==> src/rtl/calc_port_arbiter.sv <==
// Four command-capture ports sharing one ALU through a round-robin arbiter.
// Define CALC_ARB_TIMEOUT_EN to bound the WAIT state to ALU_TIMEOUT cycles.
module calc_port_arbiter #(
  parameter int ALU_TIMEOUT = 16
) (
  input  logic        c_clk,
  input  logic        reset,

  input  logic [3:0]  req1_cmd_in,
  input  logic [3:0]  req2_cmd_in,
  input  logic [3:0]  req3_cmd_in,
  input  logic [3:0]  req4_cmd_in,
  input  logic [31:0] req1_data_in,
  input  logic [31:0] req2_data_in,
  input  logic [31:0] req3_data_in,
  input  logic [31:0] req4_data_in,

  output logic [1:0]  out_resp1,
  output logic [1:0]  out_resp2,
  output logic [1:0]  out_resp3,
  output logic [1:0]  out_resp4,
  output logic [31:0] out_data1,
  output logic [31:0] out_data2,
  output logic [31:0] out_data3,
  output logic [31:0] out_data4,

  output logic        alu_valid,
  output logic [3:0]  alu_cmd,
  output logic [31:0] alu_op1,
  output logic [31:0] alu_op2,
  input  logic        alu_done,
  input  logic [1:0]  alu_resp,
  input  logic [31:0] alu_data
);

  localparam logic [1:0] StIdle    = 2'd0;
  localparam logic [1:0] StOp2     = 2'd1;
  localparam logic [1:0] StPending = 2'd2;
  localparam logic [1:0] StResp    = 2'd3;

  localparam logic [1:0] ArbIdle  = 2'd0;
  localparam logic [1:0] ArbIssue = 2'd1;
  localparam logic [1:0] ArbWait  = 2'd2;
  localparam logic [1:0] ArbDone  = 2'd3;

  localparam logic [1:0] RespOk    = 2'b01;
  localparam logic [1:0] RespError = 2'b11;

  if (ALU_TIMEOUT < 1) begin : g_bad_timeout
    $error("ALU_TIMEOUT must be at least 1");
  end

  function automatic logic cmd_supported(input logic [3:0] cmd);
    return (cmd == 4'd1) || (cmd == 4'd2) || (cmd == 4'd5) || (cmd == 4'd6);
  endfunction

  logic [3:0]  cmd_in  [4];
  logic [31:0] data_in [4];

  assign cmd_in[0]  = req1_cmd_in;
  assign cmd_in[1]  = req2_cmd_in;
  assign cmd_in[2]  = req3_cmd_in;
  assign cmd_in[3]  = req4_cmd_in;
  assign data_in[0] = req1_data_in;
  assign data_in[1] = req2_data_in;
  assign data_in[2] = req3_data_in;
  assign data_in[3] = req4_data_in;

  // Per-port capture state
  logic [1:0]  pst_q   [4];
  logic [1:0]  pst_d   [4];
  logic [3:0]  cmd_q   [4];
  logic [3:0]  cmd_d   [4];
  logic [31:0] op1_q   [4];
  logic [31:0] op1_d   [4];
  logic [31:0] op2_q   [4];
  logic [31:0] op2_d   [4];
  logic [1:0]  resp_q  [4];
  logic [1:0]  resp_d  [4];
  logic [31:0] rdata_q [4];
  logic [31:0] rdata_d [4];

  // Arbiter state
  logic [1:0]  arb_q, arb_d;
  logic [1:0]  gnt_q, gnt_d;
  logic [1:0]  rr_q, rr_d;
  logic [3:0]  alu_cmd_q, alu_cmd_d;
  logic [31:0] alu_op1_q, alu_op1_d;
  logic [31:0] alu_op2_q, alu_op2_d;
  logic [1:0]  res_resp_q, res_resp_d;
  logic [31:0] res_data_q, res_data_d;

  logic [3:0]  pend;
  logic        found;
  logic [1:0]  pick;
  logic        tmo_hit;

`ifdef CALC_ARB_TIMEOUT_EN
  localparam int unsigned TmoW = $clog2(ALU_TIMEOUT + 1);

  logic [TmoW-1:0] tmo_q, tmo_d;

  always_comb begin
    tmo_d = '0;
    if (arb_q == ArbWait) tmo_d = tmo_q + TmoW'(1);
  end

  // Last WAIT cycle of the budget without a completion forces an error.
  assign tmo_hit = (arb_q == ArbWait) && (tmo_q == TmoW'(ALU_TIMEOUT - 1));

  always_ff @(posedge c_clk or posedge reset) begin
    if (reset) tmo_q <= '0;
    else       tmo_q <= tmo_d;
  end
`else
  assign tmo_hit = 1'b0;
`endif

  always_comb begin
    for (int i = 0; i < 4; i++) pend[i] = (pst_q[i] == StPending);
  end

  // Round-robin search starting at the port after the last grant
  always_comb begin
    found = 1'b0;
    pick  = rr_q;
    for (int k = 0; k < 4; k++) begin
      if (!found && pend[rr_q + 2'(k)]) begin
        found = 1'b1;
        pick  = rr_q + 2'(k);
      end
    end
  end

  always_comb begin
    for (int i = 0; i < 4; i++) begin
      pst_d[i]   = pst_q[i];
      cmd_d[i]   = cmd_q[i];
      op1_d[i]   = op1_q[i];
      op2_d[i]   = op2_q[i];
      resp_d[i]  = resp_q[i];
      rdata_d[i] = rdata_q[i];
      case (pst_q[i])
        StIdle: begin
          if (cmd_in[i] != 4'd0) begin
            cmd_d[i] = cmd_in[i];
            op1_d[i] = data_in[i];
            pst_d[i] = StOp2;
          end
        end
        StOp2: begin
          op2_d[i] = data_in[i];
          if (cmd_supported(cmd_q[i])) begin
            pst_d[i] = StPending;
          end else begin
            resp_d[i]  = RespError;
            rdata_d[i] = 32'd0;
            pst_d[i]   = StResp;
          end
        end
        StPending: begin
          if ((arb_q == ArbDone) && (gnt_q == 2'(i))) begin
            resp_d[i]  = res_resp_q;
            rdata_d[i] = (res_resp_q == RespOk) ? res_data_q : 32'd0;
            pst_d[i]   = StResp;
          end
        end
        StResp:  pst_d[i] = StIdle;
        default: pst_d[i] = StIdle;
      endcase
    end
  end

  always_comb begin
    arb_d      = arb_q;
    gnt_d      = gnt_q;
    rr_d       = rr_q;
    alu_cmd_d  = alu_cmd_q;
    alu_op1_d  = alu_op1_q;
    alu_op2_d  = alu_op2_q;
    res_resp_d = res_resp_q;
    res_data_d = res_data_q;
    case (arb_q)
      ArbIdle: begin
        if (found) begin
          gnt_d     = pick;
          rr_d      = pick + 2'd1;
          alu_cmd_d = cmd_q[pick];
          alu_op1_d = op1_q[pick];
          alu_op2_d = op2_q[pick];
          arb_d     = ArbIssue;
        end
      end
      ArbIssue: arb_d = ArbWait;
      ArbWait: begin
        if (alu_done) begin
          res_resp_d = alu_resp;
          res_data_d = alu_data;
          arb_d      = ArbDone;
        end else if (tmo_hit) begin
          res_resp_d = RespError;
          res_data_d = 32'd0;
          arb_d      = ArbDone;
        end
      end
      ArbDone: begin
        alu_cmd_d = 4'd0;
        alu_op1_d = 32'd0;
        alu_op2_d = 32'd0;
        arb_d     = ArbIdle;
      end
      default: arb_d = ArbIdle;
    endcase
  end

  always_ff @(posedge c_clk or posedge reset) begin
    if (reset) begin
      for (int i = 0; i < 4; i++) begin
        pst_q[i]   <= StIdle;
        cmd_q[i]   <= 4'd0;
        op1_q[i]   <= 32'd0;
        op2_q[i]   <= 32'd0;
        resp_q[i]  <= 2'd0;
        rdata_q[i] <= 32'd0;
      end
    end else begin
      for (int i = 0; i < 4; i++) begin
        pst_q[i]   <= pst_d[i];
        cmd_q[i]   <= cmd_d[i];
        op1_q[i]   <= op1_d[i];
        op2_q[i]   <= op2_d[i];
        resp_q[i]  <= resp_d[i];
        rdata_q[i] <= rdata_d[i];
      end
    end
  end

  always_ff @(posedge c_clk or posedge reset) begin
    if (reset) begin
      arb_q      <= ArbIdle;
      gnt_q      <= 2'd0;
      rr_q       <= 2'd0;
      alu_cmd_q  <= 4'd0;
      alu_op1_q  <= 32'd0;
      alu_op2_q  <= 32'd0;
      res_resp_q <= 2'd0;
      res_data_q <= 32'd0;
    end else begin
      arb_q      <= arb_d;
      gnt_q      <= gnt_d;
      rr_q       <= rr_d;
      alu_cmd_q  <= alu_cmd_d;
      alu_op1_q  <= alu_op1_d;
      alu_op2_q  <= alu_op2_d;
      res_resp_q <= res_resp_d;
      res_data_q <= res_data_d;
    end
  end

  logic [1:0]  resp_out [4];
  logic [31:0] data_out [4];

  always_comb begin
    for (int i = 0; i < 4; i++) begin
      resp_out[i] = (pst_q[i] == StResp) ? resp_q[i]  : 2'd0;
      data_out[i] = (pst_q[i] == StResp) ? rdata_q[i] : 32'd0;
    end
  end

  assign out_resp1 = resp_out[0];
  assign out_resp2 = resp_out[1];
  assign out_resp3 = resp_out[2];
  assign out_resp4 = resp_out[3];
  assign out_data1 = data_out[0];
  assign out_data2 = data_out[1];
  assign out_data3 = data_out[2];
  assign out_data4 = data_out[3];

  assign alu_valid = (arb_q == ArbIssue);
  assign alu_cmd   = alu_cmd_q;
  assign alu_op1   = alu_op1_q;
  assign alu_op2   = alu_op2_q;

endmodule

==> config.mk <==
export PLATFORM = ihp-sg13g2
export DESIGN_NAME = calc_port_arbiter
export DESIGN_NICKNAME = d
export VERILOG_FILES = /design/src/rtl/calc_port_arbiter.sv
export SDC_FILE = /design/constraint.sdc
export NUM_CORES = 1
export LEC_CHECK = 0
export ABC_CLOCK_PERIOD_IN_PS = 28500
export BUFFER_PORTS_ARGS = -buffer_cell sg13g2_buf_2
export CORE_ASPECT_RATIO = 1.1
export CORE_MARGIN = 20
export CORE_UTILIZATION = 25
export CTS_CLUSTER_SIZE = 6
export DETAILED_ROUTE_END_ITERATION = 12
export PLACE_DENSITY_LB_ADDON = 0.3
export SETUP_SLACK_MARGIN = 0.05
export SKIP_CTS_REPAIR_TIMING = 1
export SYNTH_ARGS = -nofsm -noshare
export SYNTH_HDL_FRONTEND = slang
export SYNTH_SLANG_ARGS = --single-unit
==> constraint.sdc <==
create_clock -name c_clk -period 28.5 [get_ports c_clk]
set_clock_uncertainty 0.2 [all_clocks]
set_input_delay 5.7 -clock c_clk [delete_from_list [all_inputs] [get_ports c_clk]]
set_output_delay 5.7 -clock c_clk [all_outputs]
set_load 0.05 [all_outputs]
==> run metrics, run 1 <==
routed wl Metal3 53,800 um; io pins 386; DIE AREA 0.207 mm^2; Slew @ Worst Pin 0.777 ns; Initial DRC Count 568; first-pass GRT wire length 153,000 um; failing checks fanout limit; Slew Viols, Final 0; total gr overflow 0; Routed WL 108,000 um; Core ar. 0.170 mm^2; share of power burned in registers 0.463; Cells after Synth 2,004; initial antenna violation count 1; ratio of cells with drive above 1 in the final layout 0.205; Area growth syn-to-layout 19.4%; startpoint types primary input; Logic pwr share 0.296; Crit path arrival time 8.08 ns; required time worst endpoint 28.46 ns; I/O Buffers 385; Taps Inserted 0; Net Sw Frac 0.271; insertion delay to the later sink of the worst-skew pair 0.35 ns; Yosys top cell area share 0.597; fmax 0.123 GHz; internal power 2.52 mW; top_reg_cell synth dfrbpq_1; Finished Core Util 0.302; most area-consuming cells after synthesis dfrbpq_1, mux2_1, nand2_1; CTS max path bufs 3; clock root buffer buf_16; CP Depth 12; P_sw 0.940 mW; largest area contributor in the netlist dfrbpq_1; Worst-path clk slew 0.02 ns; initial core utilization 0.253; vias in the first global route 17.8k; VDD IR max 0.750 mV; CP endpoint kind async pin; CP Class in2async; Avg Inst Size Synth 21.5 um^2; pwr/cell area 67.5 mW/mm^2; Crit path buffers/inverters 12; ordered list of cells on the worst path buf_2 -> inv_1 -> buf_1 -> buf_1 -> buf_1 -> buf_1 -> buf_1 -> buf_1 -> buf_1 -> buf_1 -> buf_1 -> buf_1; #FFs+latches synth 524; RSZ-0062 raised after global routing false; largest fanout on the critical path 8; static leakage 7790 nW; part of the Yosys area used for sequential elements 0.597; H-tree level count 4; Slew Limit Headroom 0.690; most common cell in the netlist dfrbpq_1; Slowest-stage cell, CP buf_1; Num CTS Buffers 105; mapped cell area 0.0430 mm^2; Synth Warn # 1; die width 435 um; worst hold margin 0.0838 ns; Post-synth top cells dfrbpq_1, mux2_1, nand2_1; max-fanout violation count 1; clock sink count 524; Routed Antenna Nets 0; final hold vios 0; class of the worst hold path reg2reg; final-layout fill cell count 11.1k; Setup TNS 0 ns; die height 475 um; Hold Path Cell Cnt 2; CP max stage delay 0.25 ns; Metal2 wire length 53,400 um; cell family with most CP delay buffers and inverters; CTS tree done; largest net degree at the start of global routing 17; Synthesized Nets 2,185; status finished, violations left; Design Area, Final 0.0513 mm^2; final cell count without fillers 2,572; final number of setup-violating endpoints 0; routability congestion estimate 0.566; DR vias 16.1k; Synth cell types 32; placed cell count 2,458; Post-DP Area 0.0462 mm^2; Via density 6.27; Max-Cap Viols 0; row cnt 114; Wirelength per Cell 42.0 um; global-route usage over all layers 0.0667; Tmin final 8.11 ns; # DRC 0; worst reg-to-reg path cell count 12; final-stage net count 2,746; Pre-antenna DRT Iters 4; clock power share 0.241; DP Wirelength 86,200 um; period utilisation layout 0.285; ANT cells 0; Metal4 routed WL 703 um; most used cell along the critical path buf_1
-- through the flow --
step / setup WS, ns / power (mW)
3_5_place_dp: 19.96 / 2.65
2_1_floorplan: 13.59 / 2.45
3_3_place_gp: 20.04 / 2.63
5_1_grt: 20.22 / 3.62
6_report: 20.39 / 3.46
4_1_cts: 20.35 / 3.48
-- registers in the layout (all words and copies together) (netlist names), 4 cells and up --
name,cells
op1_q,128
res_data_q,32
alu_op1,32
alu_op2,32
op2_q,128
cmd_q,16
pst_q,8
rdata_q,128
resp_q,8
alu_cmd,4
-- layout make-up --
| cell class | instances | area [um^2] | share of cell area |
|---|---|---|---|
| Clock buffer | 113 | 5130 | 0.0998 |
| Clock inverter | 1 | 10.9 | 0.000212 |
| Inverter | 77 | 419 | 0.00816 |
| Multi-Input combinational cell | 1212 | 14700 | 0.287 |
| Sequential cell | 524 | 25700 | 0.500 |
| Timing Repair Buffer | 645 | 5380 | 0.105 |
-- cell families after synthesis --
group,Yosys count,share of synthesized area
flip-flops,524,0.597
buffers and inverters,268,0.0603
multiplexers,436,0.184
AND/OR/NAND/NOR,543,0.105
XOR/XNOR,6,0.00203
AO/OA/AOI/OAI,227,0.0513
-- power groups by stage --
stage,clock network [mW],registers (mW),logic [mW]
floorplan,0,1.62,0.826
global placement,0,1.61,1.03
detailed placement,0,1.61,1.03
CTS,0.837,1.61,1.04
global route,0.867,1.63,1.12
finish,0.837,1.60,1.02
-- tightest hold or removal path: stages, from the launching register on --
cell and delay, ns:
dfrbpq_1 0.17, nand2_1 0.04, o21ai_1 0.04
-- placed cells by master, fill, tap and decap left out, drive strengths merged --
cell | synthesis | final
dfrbpq | 524 | 524
a21oi | 10 | 10
nor2b | 11 | 11
nand3b | 1 | 1
a221oi | 1 | 1
nor2 | 20 | 20
xnor2 | 3 | 3
buf | 191 | 758
inv | 77 | 78
or3 | 1 | 1
nor4 | 5 | 5
nor3 | 8 | 8
a21o | 1 | 1
a22oi | 78 | 78
o21ai | 137 | 137
mux2 | 436 | 436
nand2 | 272 | 272
xor2 | 3 | 3
nand2b | 11 | 11
and2 | 142 | 142
or2 | 5 | 5
nand3 | 67 | 67
-- metal layers --
layer | track usage | vias up | share of wire
Metal5 | 0 | - | 0.00029
Metal4 | 0 | 6 | 0.0065
Metal3 | 0.120 | 136 | 0.50
Metal2 | 0.149 | 7638 | 0.49
Metal1 | - | 8340 | -
-- final timing paths --
| path | startpoint | end | slack, ns |
|---|---|---|---|
| setup / recovery | reset | op1_q[87] | 20.39 |
| hold / removal | rdata_q[75] | rdata_q[75] | 0.08 |
| setup reg to reg | pst_q[0] | alu_op1[10] | 25.30 |
| hold reg to reg | rdata_q[75] | rdata_q[75] | 0.08 |
| max in group c_clk | req4_cmd_in[0] | op1_q[21] | 20.97 |
| min in group asynchronous | reset | cmd_q[14] | 5.58 |
Power figures use the tool's default switching activity.
==> run 2: changes to the inputs <==
Settings changed: ABC_CLOCK_PERIOD_IN_PS 28500 to 6500.
Clock period 28.5 ns to 6.5 ns, I/O delays scaled along.
==> run metrics, run 2 (synthesis gave the netlist of run 1 again) <==
Routed Antenna Nets 0; Tmin final 3.26 ns; static leakage 7800 nW; DIE AREA 0.207 mm^2; failing checks fanout limit; Metal2 wire length 53,500 um; Pre-antenna DRT Iters 4; Routed WL 108,000 um; die width 435 um; first-pass GRT wire length 154,000 um; CTS tree done; Design Area, Final 0.0513 mm^2; FF-to-FF Start pst_q[0]; # DRC 0; Setup TNS 0 ns; RSZ-0062 raised after global routing false; min-delay src rdata_q[75]; required time worst endpoint 6.52 ns; Num CTS Buffers 105; period utilisation layout 0.502; DP Wirelength 86,800 um; DR vias 16.0k; H-tree level count 4; class of the worst hold path reg2reg; status finished, violations left; io pins 386; clock sink count 524; die height 475 um; Crit path arrival time 3.28 ns; worst hold margin 0.0799 ns; total gr overflow 0; global-route usage over all layers 0.0671; CP Class reg2reg; final-layout fill cell count 11.0k; Largest regs op1_q x128, op2_q x128, rdata_q x128; CTS max path bufs 3; clock root buffer buf_16; fmax 0.306 GHz; highest-count cells in the layout ignoring fill and taps dfrbpq_1, mux2_1, buf_2; Area growth syn-to-layout 19.4%; Post-DP Area 0.0462 mm^2; Core ar. 0.170 mm^2; max-fanout violation count 1; startpoint types flop; I/O Buffers 385; Setup crit start pst_q[0]; Max-Cap Viols 0; final hold vios 0; largest net degree at the start of global routing 17; Slew Viols, Final 0; leading cell type in the layout, fill and taps excluded dfrbpq_1; VDD IR max 4.76 mV; final-stage net count 2,741; pwr/cell area 296 mW/mm^2; routed wl Metal3 54,300 um; CP endpoint kind flop; initial core utilization 0.253; Via density 6.24; ratio of cells with drive above 1 in the final layout 0.206; largest fanout on the critical path 8; final number of setup-violating endpoints 0; Slew Limit Headroom 0.585; Slew @ Worst Pin 1.04 ns; routability congestion estimate 0.563; vias in the first global route 17.9k; Taps Inserted 0; Worst-path clk slew 0.02 ns; row cnt 114; ANT cells 0; Wirelength per Cell 42.2 um; insertion delay to the later sink of the worst-skew pair 0.35 ns; initial antenna violation count 2; Initial DRC Count 543; Metal4 routed WL 520 um
-- run 2: cell count changes in the layout (fill, tap and decap cells not counted), sizes merged --
cell / delta
buf: -4
-- run 2: per-stage QoR --
stage               utilization  power, mW  std cells  setup WS, ns
floorplan                     -       10.7       2004         0.367
global placement          0.271       11.6       2453          3.10
detailed placement        0.271       11.6       2453          3.05
CTS                       0.302       15.3       2568          3.15
global route              0.302       15.9       2568          2.84
finish                    0.302       15.2       2568          3.24
-- run 2: area by class of cell --
type | instances | area [um^2] | area share
multi-input combinational | 1212 | 14700 | 0.287
timing repair buffer | 640 | 5350 | 0.104
inverter | 77 | 421 | 0.00820
clock inverter | 1 | 5.44 | 0.000106
sequential | 524 | 25700 | 0.500
clock buffer | 114 | 5150 | 0.100
-- run 2: worst max-delay path, cell delays in order, from the launching register on --
cell	delay (ns)
dfrbpq_1	0.20
nand2b_1	0.22
nor2_2	0.08
o21ai_1	0.07
a221oi_1	0.84
buf_1	0.36
buf_1	0.26
buf_1	0.25
buf_1	0.27
mux2_1	0.22
a22oi_1	0.10
nand2_1	0.07
-- run 2: power by group --
part           switching, mW  internal [mW]  total (mW)
logic                   2.38           2.13        4.51
clock network           1.12           2.53        3.65
registers              0.664           6.39        7.05
-- run 2: final timing paths --
| path | cells after the start | slack [ns] | endpoint |
|---|---|---|---|
| setup / recovery | 11 | 3.24 | alu_op2[14] |
| hold / removal | 2 | 0.08 | rdata_q[75] |
| setup reg to reg | 11 | 3.24 | alu_op2[14] |
| hold reg to reg | 2 | 0.08 | rdata_q[75] |
| max in group asynchronous | 9 | 3.47 | rdata_q[57] |
| min in group asynchronous | 3 | 1.22 | res_data_q[1] |
-- run 2: layer usage --
layer | vias to the layer above | track usage | part of all wire
Metal1 | 8303 | - | -
Metal4 | 2 | 0 | 0.0048
Metal3 | 111 | 0.122 | 0.50
Metal5 | - | 0 | 0.000065
Metal2 | 7616 | 0.148 | 0.49
==> run 3: changes to the inputs <==
Settings changed: ABC_CLOCK_PERIOD_IN_PS 6500 to 2780.
Clock period 6.5 ns to 2.78 ns, I/O delays scaled along.
==> run metrics, run 3 (synthesis gave the netlist of run 1 again) <==
status finished, violations left; failing checks fanout limit; DP Wirelength 87,900 um; Crit path arrival time 1.61 ns; Pre-antenna DRT Iters 4; ordered list of cells on the worst path and2_1 -> buf_1 -> buf_1 -> and2_1 -> buf_2; GRT Metal3 Usage 0.122; required time worst endpoint 2.02 ns; I/O Buffers 385; final number of setup-violating endpoints 0; Wirelength per Cell 42.1 um; die width 435 um; ANT cells 0; initial core utilization 0.253; io pins 386; CP endpoint kind primary output; Area growth syn-to-layout 20.4%; initial antenna violation count 0; CP Depth 5; Hold Path Cell Cnt 2; startpoint types flop; fmax 0.423 GHz; Crit path buffers/inverters 3; Slew @ Worst Pin 0.812 ns; clock sink count 524; r2r endpoint alu_op1[13]; Routed WL 110,000 um; FF-to-FF Start pst_q[0]; Routed Antenna Nets 0; routability congestion estimate 0.558; Slew Limit Headroom 0.676; DR vias 16.2k; CP max stage delay 0.30 ns; largest fanout on the critical path 8; Setup WS post-layout 0.414 ns; CTS tree done; highest-count cells in the layout ignoring fill and taps dfrbpq_1, mux2_1, buf_2; H-tree level count 4; die height 475 um; total gr overflow 0; Worst-path clk slew 0.02 ns; DIE AREA 0.207 mm^2; flop2flop setup slack 0.50 ns; Initial DRC Count 605; RSZ-0062 raised after global routing false; static leakage 7780 nW; CTS max path bufs 3; # DRC 0; leading cell type in the layout, fill and taps excluded dfrbpq_1; min-delay src rdata_q[98]; row cnt 114; CP Class reg2out; Num CTS Buffers 105; class of the worst hold path reg2reg; Hold Crit Endpoint rdata_q[98]; GRT Max-Usage Layer Metal2; Metal2 usage 0.155; cell family with most CP delay buffers and inverters; Setup TNS 0 ns; global-route usage over all layers 0.0686; period utilisation layout 0.851; largest net degree at the start of global routing 17; routing usage on Metal4 0; Taps Inserted 0; vias in the first global route 18.2k; VDD IR max 19.7 mV; Slew Viols, Final 0; final hold vios 0; Core ar. 0.170 mm^2; Tmin final 2.37 ns; ratio of cells with drive above 1 in the final layout 0.212; final-stage net count 2,788; Place WS 0.413 ns; Max-Cap Viols 0; Slowest-stage cell, CP and2_1; pwr/cell area 690 mW/mm^2; insertion delay to the later sink of the worst-skew pair 0.34 ns; clock root buffer buf_16; Largest regs op1_q x128, op2_q x128, rdata_q x128; first-pass GRT wire length 157,000 um; worst reg-to-reg path cell count 10; worst hold margin 0.0809 ns; max-fanout violation count 1; Via density 6.20
==> run 3: cell count changes in the layout (fill, tap and decap cells not counted) <==
| cell | delta |
|---|---|
| buf_1 | +21 |
| buf_2 | +18 |
| buf_4 | +5 |
| buf_8 | +2 |
| inv_1 | -1 |
| inv_2 | -1 |
| inv_4 | +1 |
| inv_8 | +1 |
==> run 3: worst min-delay path, stage by stage, from the launching register on <==
cell	delay, ns
dfrbpq_1	0.17
nand2_1	0.04
o21ai_1	0.04
==> run 3: how the worst max path moves through the flow <==
| stage | start | endpoint |
|---|---|---|
| after floorplan | reset | alu_cmd[0] |
| after global placement | req1_cmd_in[0] | op1_q[114] |
| after detailed placement | req1_cmd_in[0] | op1_q[115] |
| after CTS | pst_q[7] | out_data1[10] |
| after global routing | pst_q[7] | out_data1[10] |
| final | pst_q[7] | out_data1[10] |
==> run 3: cell type report <==
class | count | area [um^2]
Fill cell | 11000 | 118000
Sequential cell | 524 | 25700
Multi-Input combinational cell | 1212 | 14700
Timing Repair Buffer | 687 | 5810
Clock buffer | 113 | 5130
Inverter | 77 | 432
Clock inverter | 1 | 10.9
==> run 3: metrics by stage <==
| stage | instance area [um^2] | total power, mW | util | std cells |
|---|---|---|---|---|
| after floorplan | 43000 | 24.8 | - | 2004 |
| after detailed placement | 46600 | 27.4 | 0.274 | 2500 |
| after global routing | 51800 | 37.4 | 0.304 | 2614 |
| after global placement | 46600 | 27.2 | 0.274 | 2500 |
| after CTS | 51800 | 36.0 | 0.304 | 2614 |
| final | 51800 | 35.7 | 0.304 | 2614 |
==> run 3: routing by layer <==
metal,up-vias,share of wire,wire [um]
Metal5,-,0,0
Metal4,0,0.0049,540
Metal3,90,0.49,54500
Metal2,7679,0.50,55100
Metal1,8427,-,-
==> run 3: report_power, final <==
part	internal, mW	switching (mW)	total, mW
logic	5.14	5.61	10.8
clock network	5.89	2.64	8.54
registers	14.9	1.52	16.5
